`src/rtl/uart_bus_responder.sv`:
```
// CPU-side UART responder: wrn-strobed transmit holding register feeding a serialiser,
// and a deserialiser feeding an rdn-read receive buffer. Optional feature: UART_LOOPBACK_EN.
module uart_bus_responder #(
  parameter int unsigned CLKS_PER_BIT = 96
) (
  input  logic       CLK,
  input  logic       RST,
`ifdef UART_LOOPBACK_EN
  input  logic       loopback,
`endif
  input  logic       wrn,
  input  logic       rdn,
  input  logic [7:0] data_in,
  output logic [7:0] data_out,
  output logic       data_oe,
  output logic       data_ready,
  output logic       tbre,
  output logic       tsre,
  output logic       txd,
  input  logic       rxd,
  output logic       framing_err,
  output logic       overrun
);

  localparam int unsigned CntW = $clog2(CLKS_PER_BIT);
  localparam logic [CntW-1:0] CntLast = CntW'(CLKS_PER_BIT - 1);
  localparam logic [CntW-1:0] CntHalf = CntW'(CLKS_PER_BIT / 2 - 1);

  typedef enum logic [1:0] {TxIdle, TxStart, TxData, TxStop} tx_state_e;
  typedef enum logic [1:0] {RxIdle, RxStart, RxData, RxStop} rx_state_e;

  // Transmit state
  tx_state_e       tx_state_q, tx_state_d;
  logic [CntW-1:0] tx_cnt_q, tx_cnt_d;
  logic [2:0]      tx_bit_q, tx_bit_d;
  logic [7:0]      tx_shift_q, tx_shift_d;
  logic [7:0]      thr_q, thr_d;
  logic            thr_full_q, thr_full_d;
  logic            txd_q, txd_d;
  logic            tsre_q, tsre_d;
  logic            wrn_q;

  // Receive state
  rx_state_e       rx_state_q, rx_state_d;
  logic [CntW-1:0] rx_cnt_q, rx_cnt_d;
  logic [2:0]      rx_bit_q, rx_bit_d;
  logic [7:0]      rx_shift_q, rx_shift_d;
  logic            rx_hold_q, rx_hold_d;
  logic            rx_meta_q, rx_sync_q, rx_prev_q;
  logic [7:0]      rbr_q, rbr_d;
  logic            data_ready_q, data_ready_d;
  logic            framing_err_q, framing_err_d;
  logic            overrun_q, overrun_d;
  logic            rdn_q;

  logic rx_in;
  logic wr_rise, rd_rise, load_shift, rx_done;

`ifdef UART_LOOPBACK_EN
  assign rx_in = loopback ? txd_q : rx_sync_q;
  assign txd   = loopback ? 1'b1 : txd_q;
`else
  assign rx_in = rx_sync_q;
  assign txd   = txd_q;
`endif

  assign wr_rise     = wrn & ~wrn_q;
  assign rd_rise     = rdn & ~rdn_q;
  assign tbre        = ~thr_full_q;
  assign tsre        = tsre_q;
  assign data_ready  = data_ready_q;
  assign framing_err = framing_err_q;
  assign overrun     = overrun_q;
  assign data_oe     = ~rdn;
  assign data_out    = data_oe ? rbr_q : 8'h00;

  always_comb begin
    tx_state_d = tx_state_q;
    tx_cnt_d   = tx_cnt_q;
    tx_bit_d   = tx_bit_q;
    tx_shift_d = tx_shift_q;
    thr_d      = thr_q;
    thr_full_d = thr_full_q;
    txd_d      = txd_q;
    tsre_d     = tsre_q;
    load_shift = 1'b0;
    unique case (tx_state_q)
      TxIdle: load_shift = thr_full_q;
      TxStart: begin
        if (tx_cnt_q == CntLast) begin
          tx_cnt_d   = '0;
          tx_bit_d   = 3'd0;
          txd_d      = tx_shift_q[0];
          tx_state_d = TxData;
        end else begin
          tx_cnt_d = tx_cnt_q + CntW'(1);
        end
      end
      TxData: begin
        if (tx_cnt_q == CntLast) begin
          tx_cnt_d = '0;
          if (tx_bit_q == 3'd7) begin
            txd_d      = 1'b1;
            tx_state_d = TxStop;
          end else begin
            tx_bit_d   = tx_bit_q + 3'd1;
            tx_shift_d = {1'b0, tx_shift_q[7:1]};
            txd_d      = tx_shift_q[1];
          end
        end else begin
          tx_cnt_d = tx_cnt_q + CntW'(1);
        end
      end
      TxStop: begin
        if (tx_cnt_q == CntLast) begin
          // A pending THR byte starts at once, so consecutive frames have no idle gap.
          if (thr_full_q) begin
            load_shift = 1'b1;
          end else begin
            tx_state_d = TxIdle;
            tsre_d     = 1'b1;
          end
        end else begin
          tx_cnt_d = tx_cnt_q + CntW'(1);
        end
      end
      default: tx_state_d = TxIdle;
    endcase
    if (load_shift) begin
      tx_shift_d = thr_q;
      thr_full_d = 1'b0;
      tsre_d     = 1'b0;
      txd_d      = 1'b0;
      tx_cnt_d   = '0;
      tx_state_d = TxStart;
    end
    if (wr_rise && !thr_full_q) begin
      thr_d      = data_in;
      thr_full_d = 1'b1;
    end
  end

  always_comb begin
    rx_state_d    = rx_state_q;
    rx_cnt_d      = rx_cnt_q;
    rx_bit_d      = rx_bit_q;
    rx_shift_d    = rx_shift_q;
    rx_hold_d     = rx_hold_q;
    rbr_d         = rbr_q;
    data_ready_d  = data_ready_q;
    framing_err_d = 1'b0;
    overrun_d     = 1'b0;
    rx_done       = 1'b0;
    unique case (rx_state_q)
      RxIdle: begin
        if (rx_prev_q && !rx_in) begin
          rx_cnt_d   = '0;
          rx_state_d = RxStart;
        end
      end
      RxStart: begin
        if (rx_cnt_q == CntHalf) begin
          rx_cnt_d   = '0;
          rx_bit_d   = 3'd0;
          rx_state_d = rx_in ? RxIdle : RxData;
        end else begin
          rx_cnt_d = rx_cnt_q + CntW'(1);
        end
      end
      RxData: begin
        if (rx_cnt_q == CntLast) begin
          rx_cnt_d   = '0;
          rx_shift_d = {rx_in, rx_shift_q[7:1]};
          if (rx_bit_q == 3'd7) rx_state_d = RxStop;
          else                  rx_bit_d   = rx_bit_q + 3'd1;
        end else begin
          rx_cnt_d = rx_cnt_q + CntW'(1);
        end
      end
      RxStop: begin
        // After a bad stop bit, park here until the line returns high.
        if (rx_hold_q) begin
          if (rx_in) begin
            rx_hold_d  = 1'b0;
            rx_state_d = RxIdle;
          end
        end else if (rx_cnt_q == CntLast) begin
          rx_cnt_d = '0;
          if (rx_in) begin
            rx_done    = 1'b1;
            rx_state_d = RxIdle;
          end else begin
            framing_err_d = 1'b1;
            rx_hold_d     = 1'b1;
          end
        end else begin
          rx_cnt_d = rx_cnt_q + CntW'(1);
        end
      end
      default: rx_state_d = RxIdle;
    endcase
    // A byte landing on the read edge wins and is not counted as an overrun.
    if (rx_done) begin
      rbr_d        = rx_shift_q;
      data_ready_d = 1'b1;
      overrun_d    = data_ready_q & ~rd_rise;
    end else if (rd_rise) begin
      data_ready_d = 1'b0;
    end
  end

  always_ff @(posedge CLK or negedge RST) begin
    if (!RST) begin
      tx_state_q    <= TxIdle;
      tx_cnt_q      <= '0;
      tx_bit_q      <= 3'd0;
      tx_shift_q    <= 8'h00;
      thr_q         <= 8'h00;
      thr_full_q    <= 1'b0;
      txd_q         <= 1'b1;
      tsre_q        <= 1'b1;
      wrn_q         <= 1'b1;
      rx_state_q    <= RxIdle;
      rx_cnt_q      <= '0;
      rx_bit_q      <= 3'd0;
      rx_shift_q    <= 8'h00;
      rx_hold_q     <= 1'b0;
      rx_meta_q     <= 1'b1;
      rx_sync_q     <= 1'b1;
      rx_prev_q     <= 1'b1;
      rbr_q         <= 8'h00;
      data_ready_q  <= 1'b0;
      framing_err_q <= 1'b0;
      overrun_q     <= 1'b0;
      rdn_q         <= 1'b1;
    end else begin
      tx_state_q    <= tx_state_d;
      tx_cnt_q      <= tx_cnt_d;
      tx_bit_q      <= tx_bit_d;
      tx_shift_q    <= tx_shift_d;
      thr_q         <= thr_d;
      thr_full_q    <= thr_full_d;
      txd_q         <= txd_d;
      tsre_q        <= tsre_d;
      wrn_q         <= wrn;
      rx_state_q    <= rx_state_d;
      rx_cnt_q      <= rx_cnt_d;
      rx_bit_q      <= rx_bit_d;
      rx_shift_q    <= rx_shift_d;
      rx_hold_q     <= rx_hold_d;
      rx_meta_q     <= rxd;
      rx_sync_q     <= rx_meta_q;
      rx_prev_q     <= rx_in;
      rbr_q         <= rbr_d;
      data_ready_q  <= data_ready_d;
      framing_err_q <= framing_err_d;
      overrun_q     <= overrun_d;
      rdn_q         <= rdn;
    end
  end

endmodule

```
`config.mk`:
```
export PLATFORM = asap7
export DESIGN_NAME = uart_bus_responder
export DESIGN_NICKNAME = d
export VERILOG_FILES = /design/src/rtl/uart_bus_responder.sv
export SDC_FILE = /design/constraint.sdc
export NUM_CORES = 1
export LEC_CHECK = 0
export BUFFER_PORTS_ARGS = -buffer_cell BUFx4_ASAP7_75t_R
export CORE_MARGIN = 1
export CORE_UTILIZATION = 40
export CORNER = WC
export CTS_CLUSTER_DIAMETER = 20
export DETAILED_ROUTE_END_ITERATION = 6
export GPL_ROUTABILITY_DRIVEN = 0
export GPL_TIMING_DRIVEN = 0
export PLACE_DENSITY = 0.64
export SLEW_MARGIN = 0
export SYNTH_ARGS = -nofsm -noshare
export SYNTH_HDL_FRONTEND = slang
export SYNTH_SLANG_ARGS = --single-unit
```
`constraint.sdc`:
```
# times in ps, capacitances in fF
create_clock -name CLK -period 750 [get_ports CLK]
set_input_delay 37.5 -clock CLK [delete_from_list [all_inputs] [get_ports CLK]]
set_output_delay 37.5 -clock CLK [all_outputs]
set_load 5 [all_outputs]
```
# Word-level counts from Yosys, hierarchy flattened
# Cells that the tools add are included.
# Widths: inputs -> output; s select.
classes:
  n_addsub: 4
  eq_ne: 29
  muxes: 64
  n_bitwise: 8
  n_reduce_logical: 27
ops:
  columns: ["cell", "count"]
  rows:
  - ["$mux 7", 7]
  - ["$mux 8", 5]
  - ["$mux 2", 14]
  - ["$pmux 7 s4", 1]
  - ["$mux 1", 24]
  - ["$ne 3x3->1 const B", 7]
  - ["$ne 2x2->1 const B", 10]
  - ["$mux 3", 6]
  - ["$add 7x1->7 const B", 2]
  - ["$eq 7x7->1 const B", 2]
  - ["$pmux 7 s2", 1]
  - ["$reduce_bool 2->1", 7]
  - ["$pmux 3 s2", 2]
  - ["$reduce_and 3->1", 3]
  - ["$eq 2x2->1 const B", 4]
  - ["$pmux 2 s4", 1]
  - ["$reduce_and 4->1", 2]
  - ["$eq 7x6->1 const B", 1]
  - ["$add 3x1->3 const B", 2]
  - ["$eq 3x3->1 const B", 2]
  - ["$pmux 2 s3", 1]
  - ["$reduce_and 2->1", 3]
  - ["$reduce_and 6->1", 1]
  - ["$reduce_bool 3->1", 2]
  - ["11 further kinds", 22]
totals:
  register_bits: 68
  in_bits: 13
  elab_cells: 154

# Depth between registers and ports, before layout
# Gate-level depths: netlist (run 1).
logic_depth:
  ltp_word: 5
  mapped_depth: 8
  mapped_depth_nobuf: 5

# Worst setup path before layout (run 1)
# No wires, ideal clock.
synth_path:
  path_type: "reg-to-reg"
  from: "reg tx_cnt_q[0]"
  to: "reg tx_bit_q[1]"
  arrival_ps: 443.5
  required_time_ps: 710.2
  path_slack_ps: 266.6
  path_stages_with_launch: 9
  n_path_buf: 3
  synth_period_minus_slack_ps: 483.4
  cell_sequence: "DFFASRHQNx1 -> BUFx6f -> OR5x1 -> BUFx3 -> OR3x2 -> BUFx6f -> AO21x1 -> OR4x1 -> OAI21x1"
synth_via:
  elab_chain_len: 3
  word_cells_on_any_way: 4
  classes_between: "eq/ne (3); reduce/logical (1)"
synth_lines:
  columns: ["item", "line", "text"]
  rows:
  - ["start: declaration", "34", "logic [CntW-1:0] tx_cnt_q, tx_cnt_d;"]
  - ["start signal: assignment", "238", "tx_cnt_q <= tx_cnt_d;"]
  - ["$eq 7x7->1 *", "90, 100", null]
  - ["$ne 2x2->1 (no source line)", null, null]
  - ["$reduce_and 4->1 (no source line) *", null, null]
  - ["end signal: assignment", "239", "tx_bit_q <= tx_bit_d;"]
  - ["end: declaration", "35", "logic [2:0] tx_bit_q, tx_bit_d;"]
# Every way passes the cells marked *; elsewhere a longest branch is shown, timed or not.
# A chain may end at the register's enable or synchronous reset.

# Worst setup path after layout (run 1)
layout_path:
  from: "reg tx_cnt_q[2]"
  to: "reg tx_bit_q[1]"
# The elaborated chain is that of the path after synthesis.

==> results.tsv, run 1 <==
metric	value	unit
number of I/O pins	28	
placed cell count	536	
Cell variety after synth	32	
area delta synth->final	21.8	%
clock slew at reported path FFs	34	ps
status	complete, no violations	
critical path type	register to register	
# clock sinks	68	
GRT overflow	0	
CTS Buffer Depth	2	
Crit path depth	7	
Pre-Repair DR Iteration Count	3	
Row Count	42	
Final Non-Filler Cells	569	
RSZ-0062 raised after global routing	false	
worst hold path type	input pin to register	
worst path required time	809	ps
internal reg-to-reg setup slack	241	ps
post-synthesis average cell area	0.146	sq um
pin count of the biggest net entering global routing	69	
first-pass GRT wire length	1480	um
Num CTS Buffers	9	
Startpoint Class	register	
FF-to-FF End	tx_bit_q[1]	
normalized max-slew margin	19.3	%
DRT antenna net count	0	
CP max stage cell	DFFASRHQNx1	
register area share after synthesis	49.3	%
Setup Total Neg Slack	0	ps
DRT Wirelength	844	um
crit path DAT	568	ps
PortBufs	27	
Hold Path End	wrn_q	
Period Utilization, post-route	67.8	%
CTS-repair resized insts	0	
Worst-Margin Slew	258	ps
worst hold slack	10.5	ps
# H-tree levels	3	
clk_skew	6.07	ps
asr flop ratio synth	100	%
vias in the first global route	3373	
pwr/cell area	4640	nW/um^2
total track usage	6.38	%
Max Cap Viol	0	
hold buffer count at cts	15	
vias	3431	
DR iter-0 viols	71	
die height	13.4	um
CP Cell Sequence	OR5x1, BUFx3, OR3x2, BUFx6f, AO21x1, OR4x1, OAI21x1	
FF+latch count, synth	68	
Syn Inst Count	358	
mapped cell area	52.3	sq um
Via density	6.03	
crit-path max FO	10	
Synth Warn #	1	
hold path cells	3	
worst skew pair latency	92	ps
CTS tree	done	
Max Slew Vio Count	0	
Crit path max-delay family	simple AND/OR/NAND/NOR gates	
Root Driver	BUFx4	
starting density of the core	40.5	%
number of diodes	0	
die width	13.4	um
Hold Fails Final Rpt	0	
worst-case reg-to-reg path depth	7	
core area	129	sq um
share of layout cells above drive strength 1	32.8	%
drc violations	0	
nets	493	
CP peak stage delay	119	ps
number of buffers and inverters on the critical path	2	
Layout Utilization	49.3	%
Worst IR Drop VDD	0.00125	V
Leakage	702	nW
DP HPWL	587	um
die area	181	sq um
Tmin final	509	ps
worst hold start	wrn	
crit end category	register	
reg2reg start	tx_cnt_q[2]	
Final setup viols	0	
Fmax	1970	MHz
wire per inst	1.48	um
Post-CTS Setup Bufs	0	
ys flop type	DFFASRHQNx1	
## flip-flops by register name (all words and copies together) (netlist names), 2 cells and up
name / flops
rbr_q: 8
rx_shift_q: 8
thr_q: 8
tx_shift_q: 8
rx_cnt_q: 7
tx_cnt_q: 7
rx_bit_q: 3
tx_bit_q: 3
rx_state_q: 2
tx_state_q: 2
## worst register-to-register path: cells and delay by family (launching register included)
family | cells | stage delay (ps)
AND/OR/NAND/NOR | 3 | 216
flip-flops | 1 | 119
buffers and inverters | 2 | 80
AO/OA/AOI/OAI | 2 | 61
## synth_stat cells, types with 2 or more instances
cell / instances / area [sq um]
BUFx3: 2 / 0.175
AND4x1: 4 / 0.408
AND5x1: 2 / 0.233
OR4x1: 7 / 0.714
NOR2x1: 24 / 2.10
AND3x1: 9 / 0.787
NAND2x1: 14 / 1.22
OR5x1: 2 / 0.233
OA211x2: 8 / 0.933
AOI21x1: 21 / 2.45
OR3x1: 14 / 1.22
INVx1: 38 / 1.66
AOI22x1: 2 / 0.292
OR2x2: 7 / 0.612
DFFASRHQNx1: 68 / 25.8
BUFx6f: 2 / 0.292
AO21x1: 33 / 2.89
OAI21x1: 10 / 1.17
AO22x1: 2 / 0.262
BUFx2: 18 / 1.31
NAND3x1: 2 / 0.321
NOR3x1: 3 / 0.481
OAI22x1: 2 / 0.292
AND2x2: 34 / 2.97
XNOR2x2: 7 / 1.12
OA21x2: 17 / 1.74
## logic make-up after synthesis
| logic type | Yosys count | share of synthesized area (%) |
|---|---|---|
| compound gates | 98 | 19.9 |
| flops | 68 | 49.3 |
| xor+xnor | 7 | 2.15 |
| other cells | 1 | 0.0836 |
| buf+inv | 61 | 6.80 |
| simple gates | 123 | 21.8 |
## power breakdown
group          total [mW]  switching (mW)  internal (mW)
sequential          0.108          0.0150         0.0931
combinational       0.120          0.0558         0.0637
clock              0.0673          0.0313         0.0360
total               0.296           0.102          0.193
## layer usage
metal / routed length [um] / global-route usage, % / vias up
M2: 361 / 14.5 / 1940
M1: - / - / 1369
M3: 415 / 12.3 / 90
M4: 36 / 1.66 / 32
M7: 0 / 0 / -
M5: 30 / 2.92 / 0
M6: 0 / 0 / 0
## metrics by stage
step / cell area (sq um) / setup slack [ps] / total power, mW
floorplan: 55.3 / 267 / 0.214
global placement: 60.5 / 247 / 0.227
detailed placement: 60.5 / 247 / 0.229
CTS: 63.6 / 241 / 0.297
global route: 63.7 / 229 / 0.309
finish: 63.7 / 241 / 0.296
## worst max path at each step
stage / from / endpoint / slack (ps)
global route: tx_cnt_q[2] / tx_bit_q[1] / 229
floorplan: tx_cnt_q[0] / tx_bit_q[1] / 267
detailed placement: tx_cnt_q[2] / tx_bit_q[1] / 247
CTS: tx_cnt_q[2] / tx_bit_q[1] / 241
finish: tx_cnt_q[2] / tx_bit_q[1] / 241
global placement: tx_cnt_q[2] / tx_bit_q[1] / 247
## cell usage in the layout, fill, tap and decap left out, drive strengths merged
master     instances
INV               41
AO21              34
AND2              34
OA21              17
NAND2             14
AO22               2
AO221              1
OR5                2
AOI22              2
OR3               15
AND4               4
OR4                7
OR2                7
AOI21             21
TIEHI             68
OA211              8
XNOR2              7
OAI21             10
AND5               2
OAI22              2
NAND3              2
AND3               9
NOR2              24
DFFASRHQN         68
BUF               80
NOR3               3
OA22               1
## cell type report
type                            count  area [sq um]
Clock inverter                      3         0.277
Tie cell                           68          2.97
Timing Repair Buffer               44          3.99
Buffer                             23          1.90
Tap cell                           84          2.45
Multi-Input combinational cell    228          22.9
Clock buffer                       13          1.74
Fill cell                         710          65.5
Sequential cell                    68          25.8
Inverter                           38          1.66
Note: power is estimated with default switching activity, not from simulation.
==> run 2, diff against run 1 <==
==> constraint.sdc (replaced) <==
# times in ps, capacitances in fF
create_clock -name CLK -period 520 [get_ports CLK]
set_input_delay 26 -clock CLK [delete_from_list [all_inputs] [get_ports CLK]]
set_output_delay 26 -clock CLK [all_outputs]
set_load 5 [all_outputs]
==> run 2 against run 1 <==
Sequential share of layout area is 0.50 points lower. Clock skew is 0.51 ps higher. Non-clock buffer count is 11 higher. Combinational power is 47% higher. Global-route usage is 0.098 points higher. Die area stayed put. Maximum frequency is 0.84% higher. Critical path type unchanged. Largest power group unchanged. Clock power is 45% higher. Utilization is 0.62 points higher. Setup slack worse by 230 ps.
==> results.tsv, run 2 (synthesis results as in run 1) <==
metric	value	unit
CTS Buffer Depth	2	
DR iter-0 viols	64	
Worst-Margin Slew	258	ps
wire per inst	1.48	um
starting density of the core	40.5	%
worst-case reg-to-reg path depth	8	
vias	3517	
CTS-repair resized insts	0	
clock slew at reported path FFs	34	ps
critical path type	register to register	
internal reg-to-reg setup slack	15	ps
Num CTS Buffers	9	
drc violations	0	
die area	181	sq um
number of diodes	0	
number of I/O pins	28	
pwr/cell area	6660	nW/um^2
area delta synth->final	23.3	%
core area	129	sq um
nets	504	
Period Utilization, post-route	97.0	%
DRT antenna net count	0	
worst setup path endpoint	tx_bit_q[1]	
total track usage	6.47	%
reg2reg start	tx_cnt_q[0]	
Via density	6.06	
status	complete, no violations	
GRT overflow	0	
register area	25.8	sq um
Setup Total Neg Slack	0	ps
Final setup viols	0	
crit-path max FO	10	
worst skew pair latency	93	ps
normalized max-slew margin	19.3	%
total power	0.430	mW
DP HPWL	587	um
first-pass GRT wire length	1500	um
# clock sinks	68	
share of layout cells above drive strength 1	34.3	%
most frequent cells in the layout	DFFASRHQNx1, TIEHIx1, BUFx2	
DRT Wirelength	861	um
Layout fillers	707	
Max Cap Viol	0	
Max Slew Vio Count	0	
Root Driver	BUFx4	
Startpoint Class	register	
crit path DAT	564	ps
RSZ-0062 raised after global routing	false	
Leakage	713	nW
Pre-Repair DR Iteration Count	4	
FF-to-FF End	tx_bit_q[1]	
CP startpoint	tx_cnt_q[0]	
die height	13.4	um
Multi-input gate area	22.9	sq um
CTS tree	done	
worst path required time	580	ps
pin count of the biggest net entering global routing	69	
clk_skew	6.58	ps
Hold Fails Final Rpt	0	
Row Count	42	
Fmax	1980	MHz
Tmin final	505	ps
vias in the first global route	3420	
Worst IR Drop VDD	0.00167	V
worst hold path type	input pin to asynchronous set/reset pin	
worst hold slack	4.30	ps
# H-tree levels	3	
die width	13.4	um
PortBufs	27	
crit end category	register	
[run 2: power breakdown]
group | leakage (nW) | internal, mW | total (mW) | switching, mW
Sequential | 143 | 0.134 | 0.156 | 0.0215
Clock | 36.4 | 0.0519 | 0.0973 | 0.0453
Combinational | 533 | 0.0940 | 0.176 | 0.0819
[run 2: layer usage]
metal | wire length, um | vias to the layer above | global-route usage (%)
M1 | - | 1391 | -
M2 | 359 | 1990 | 14.5
M3 | 431 | 104 | 12.8
M4 | 40 | 32 | 1.73
M5 | 29 | 0 | 2.88
M6 | 0 | 0 | 0
M7 | 0 | - | 0
[run 2: cell type report]
class	count	area share, %
repair buffers	55	7.44
plain buffers	23	2.94
tie cells	68	4.61
well taps	84	3.80
clock buffers	13	2.69
flip-flops and latches	68	40.0
clock inverters	3	0.429
inverters	38	2.58
multi-input cells	228	35.6
[run 2: per-stage QoR]
stage / instance area (sq um) / util (%) / worst slack, ps / cells
global route: 64.5 / 49.9 / 0.733 / 580
global placement: 60.5 / 46.8 / 17.0 / 536
floorplan: 55.3 / - / 36.6 / 425
detailed placement: 60.5 / 46.8 / 16.6 / 536
CTS: 64.4 / 49.8 / 10.5 / 578
finish: 64.5 / 49.9 / 15.4 / 580
[run 2: repair_timing]
item,4_1_cts,5_1_grt
hold buffers,26,0
endpoints found under the setup margin,0,1
hold endpoints to repair,73,0
setup buffers,0,2
[run 2: worst min path at each step]
stage,start,slack (ps),end
3_5_place_dp,rxd,45,rx_meta_q
4_1_cts,RST,8,thr_full_q
3_3_place_gp,rxd,45,rx_meta_q
2_1_floorplan,RST,-17,rdn_q
5_1_grt,RST,12,thr_full_q
6_report,RST,4,thr_full_q
[run 2: worst max-delay path, stage by stage (launching register included)]
cell	delay (ps)
DFFASRHQNx1	96
BUFx6f	38
OR5x1	60
BUFx3	39
OR3x2	69
BUFx6f	40
AO21x1	45
OR4x1	66
OAI21x1	15
==> run 3, diff against run 2 <==
==> constraint.sdc (replaced) <==
# times in ps, capacitances in fF
create_clock -name CLK -period 500 [get_ports CLK]
set_input_delay 25 -clock CLK [delete_from_list [all_inputs] [get_ports CLK]]
set_output_delay 25 -clock CLK [all_outputs]
set_load 5 [all_outputs]
==> run 3 against run 2 <==
Final area grew 1.3%. Die area stayed put. Combinational power is 9% higher. Clock power rose by 4%. Sequential power up 3%.
==> results.tsv, run 3 (synthesis results as in run 1) <==
metric	value	unit
status	complete, no violations	
Sw Pwr	0.156	mW
Pre-Repair DR Iteration Count	3	
post-route design area	65.4	sq um
first-pass GRT wire length	1510	um
worst hold slack	3.39	ps
core area	129	sq um
vias	3586	
Sw Share	34.5	%
Period Utilization, post-route	96.9	%
Max Cap Viol	0	
Hold Fails Final Rpt	0	
Via density	6.07	
wire per inst	1.49	um
crit path DAT	548	ps
FF-to-FF End	tx_shift_q[1]	
part of the power in registers	35.3	%
Num CTS Buffers	9	
share of layout cells above drive strength 1	35.7	%
# H-tree levels	3	
die height	13.4	um
total power	0.453	mW
DRT antenna net count	0	
nets	515	
drc violations	0	
pin count of the biggest net entering global routing	69	
DP HPWL	587	um
reg2reg start	tx_cnt_q[0]	
normalized max-slew margin	18.8	%
crit end category	register	
die area	181	sq um
area delta synth->final	24.9	%
Max Slew Vio Count	0	
Final setup viols	0	
clock share of power	22.3	%
pwr/cell area	6930	nW/um^2
Leakage	729	nW
number of diodes	0	
internal reg-to-reg setup slack	15	ps
vias in the first global route	3449	
worst skew pair latency	92	ps
RSZ-0062 raised after global routing	false	
GRT overflow	0	
Layout fillers	713	
worst hold path type	input pin to asynchronous set/reset pin	
crit-path max FO	8	
Fmax	2060	MHz
CTS tree	done	
die width	13.4	um
Root Driver	BUFx4	
CTS Buffer Depth	2	
critical path type	register to register	
DR iter-0 viols	61	
Setup Total Neg Slack	0	ps
worst path required time	564	ps
# clock sinks	68	
register area	25.8	sq um
Row Count	42	
most frequent cells in the layout	DFFASRHQNx1, TIEHIx1, BUFx2	
placed cell area	60.5	sq um
clock slew at reported path FFs	34	ps
PortBufs	27	
internal power	0.296	mW
DRT Wirelength	883	um
Multi-input gate area	22.9	sq um
Worst-Margin Slew	260	ps
Startpoint Class	register	
clk_skew	6.35	ps
number of I/O pins	28	
worst-case reg-to-reg path depth	8	
total track usage	6.51	%
starting density of the core	40.5	%
Worst IR Drop VDD	0.00174	V
Tmin final	485	ps
Comb pwr share	42.3	%
[run 3: changes by cell type in the layout (fill, tap and decap cells not counted), sizes merged]
cell,previous run,this run
BUF,91,102
[run 3: critical path, cell delays in order (launching register included)]
cell         delay [ps]
DFFASRHQNx1          97
BUFx6f               34
OR5x1                59
BUFx3                35
OR3x2                67
BUFx6f               37
NOR2x1               45
OA211x2              56
AO21x2               24
[run 3: worst max path at each step]
stage	startpoint	endpoint	cells past startpoint
3_5_place_dp	tx_cnt_q[2]	tx_bit_q[1]	7
2_1_floorplan	tx_cnt_q[0]	tx_bit_q[1]	8
4_1_cts	tx_cnt_q[1]	tx_bit_q[1]	7
5_1_grt	tx_cnt_q[0]	tx_shift_q[1]	8
3_3_place_gp	tx_cnt_q[2]	tx_bit_q[1]	7
6_report	tx_cnt_q[0]	tx_shift_q[1]	8
[run 3: layout make-up]
| type | instances | share of cell area [%] |
|---|---|---|
| plain buffers | 23 | 2.92 |
| clock buffers | 13 | 2.65 |
| clock inverters | 3 | 0.424 |
| inverters | 38 | 2.54 |
| multi-input cells | 228 | 35.1 |
| flip-flops and latches | 68 | 39.4 |
| well taps | 84 | 3.75 |
| tie cells | 68 | 4.55 |
| repair buffers | 66 | 8.61 |
[run 3: through the flow]
step | worst slack [ps] | std cells | utilization (%)
4_1_cts | 2.93 | 582 | 50.1
2_1_floorplan | 16.6 | 425 | -
5_1_grt | 1.83 | 591 | 50.6
3_3_place_gp | -3.01 | 536 | 46.8
6_report | 15.4 | 591 | 50.6
3_5_place_dp | -3.42 | 536 | 46.8
[run 3: per-layer routing]
| layer | track usage [%] | vias up | wire length [um] |
|---|---|---|---|
| M2 | 14.5 | 2017 | 357 |
| M6 | 0 | 0 | 0 |
| M5 | 2.88 | 0 | 29 |
| M4 | 1.73 | 32 | 48 |
| M7 | 0 | - | 0 |
| M3 | 12.9 | 124 | 448 |
| M1 | - | 1413 | - |
[run 3: repair_timing]
| item | 4_1_cts | 5_1_grt |
|---|---|---|
| resized for setup | 0 | 1 |
| pin swaps | 1 | 1 |
| endpoints found under the hold margin | 73 | 0 |
| setup endpoints to repair | 2 | 9 |
| setup buffers | 4 | 9 |
| hold buffers | 26 | 0 |
[run 3: power groups by stage]
stage | clock (mW) | combinational, mW | sequential, mW
floorplan | 0 | 0.157 | 0.163
global placement | 0 | 0.175 | 0.165
detailed placement | 0 | 0.177 | 0.165
CTS | 0.103 | 0.184 | 0.162
global route | 0.107 | 0.203 | 0.162
finish | 0.101 | 0.192 | 0.160
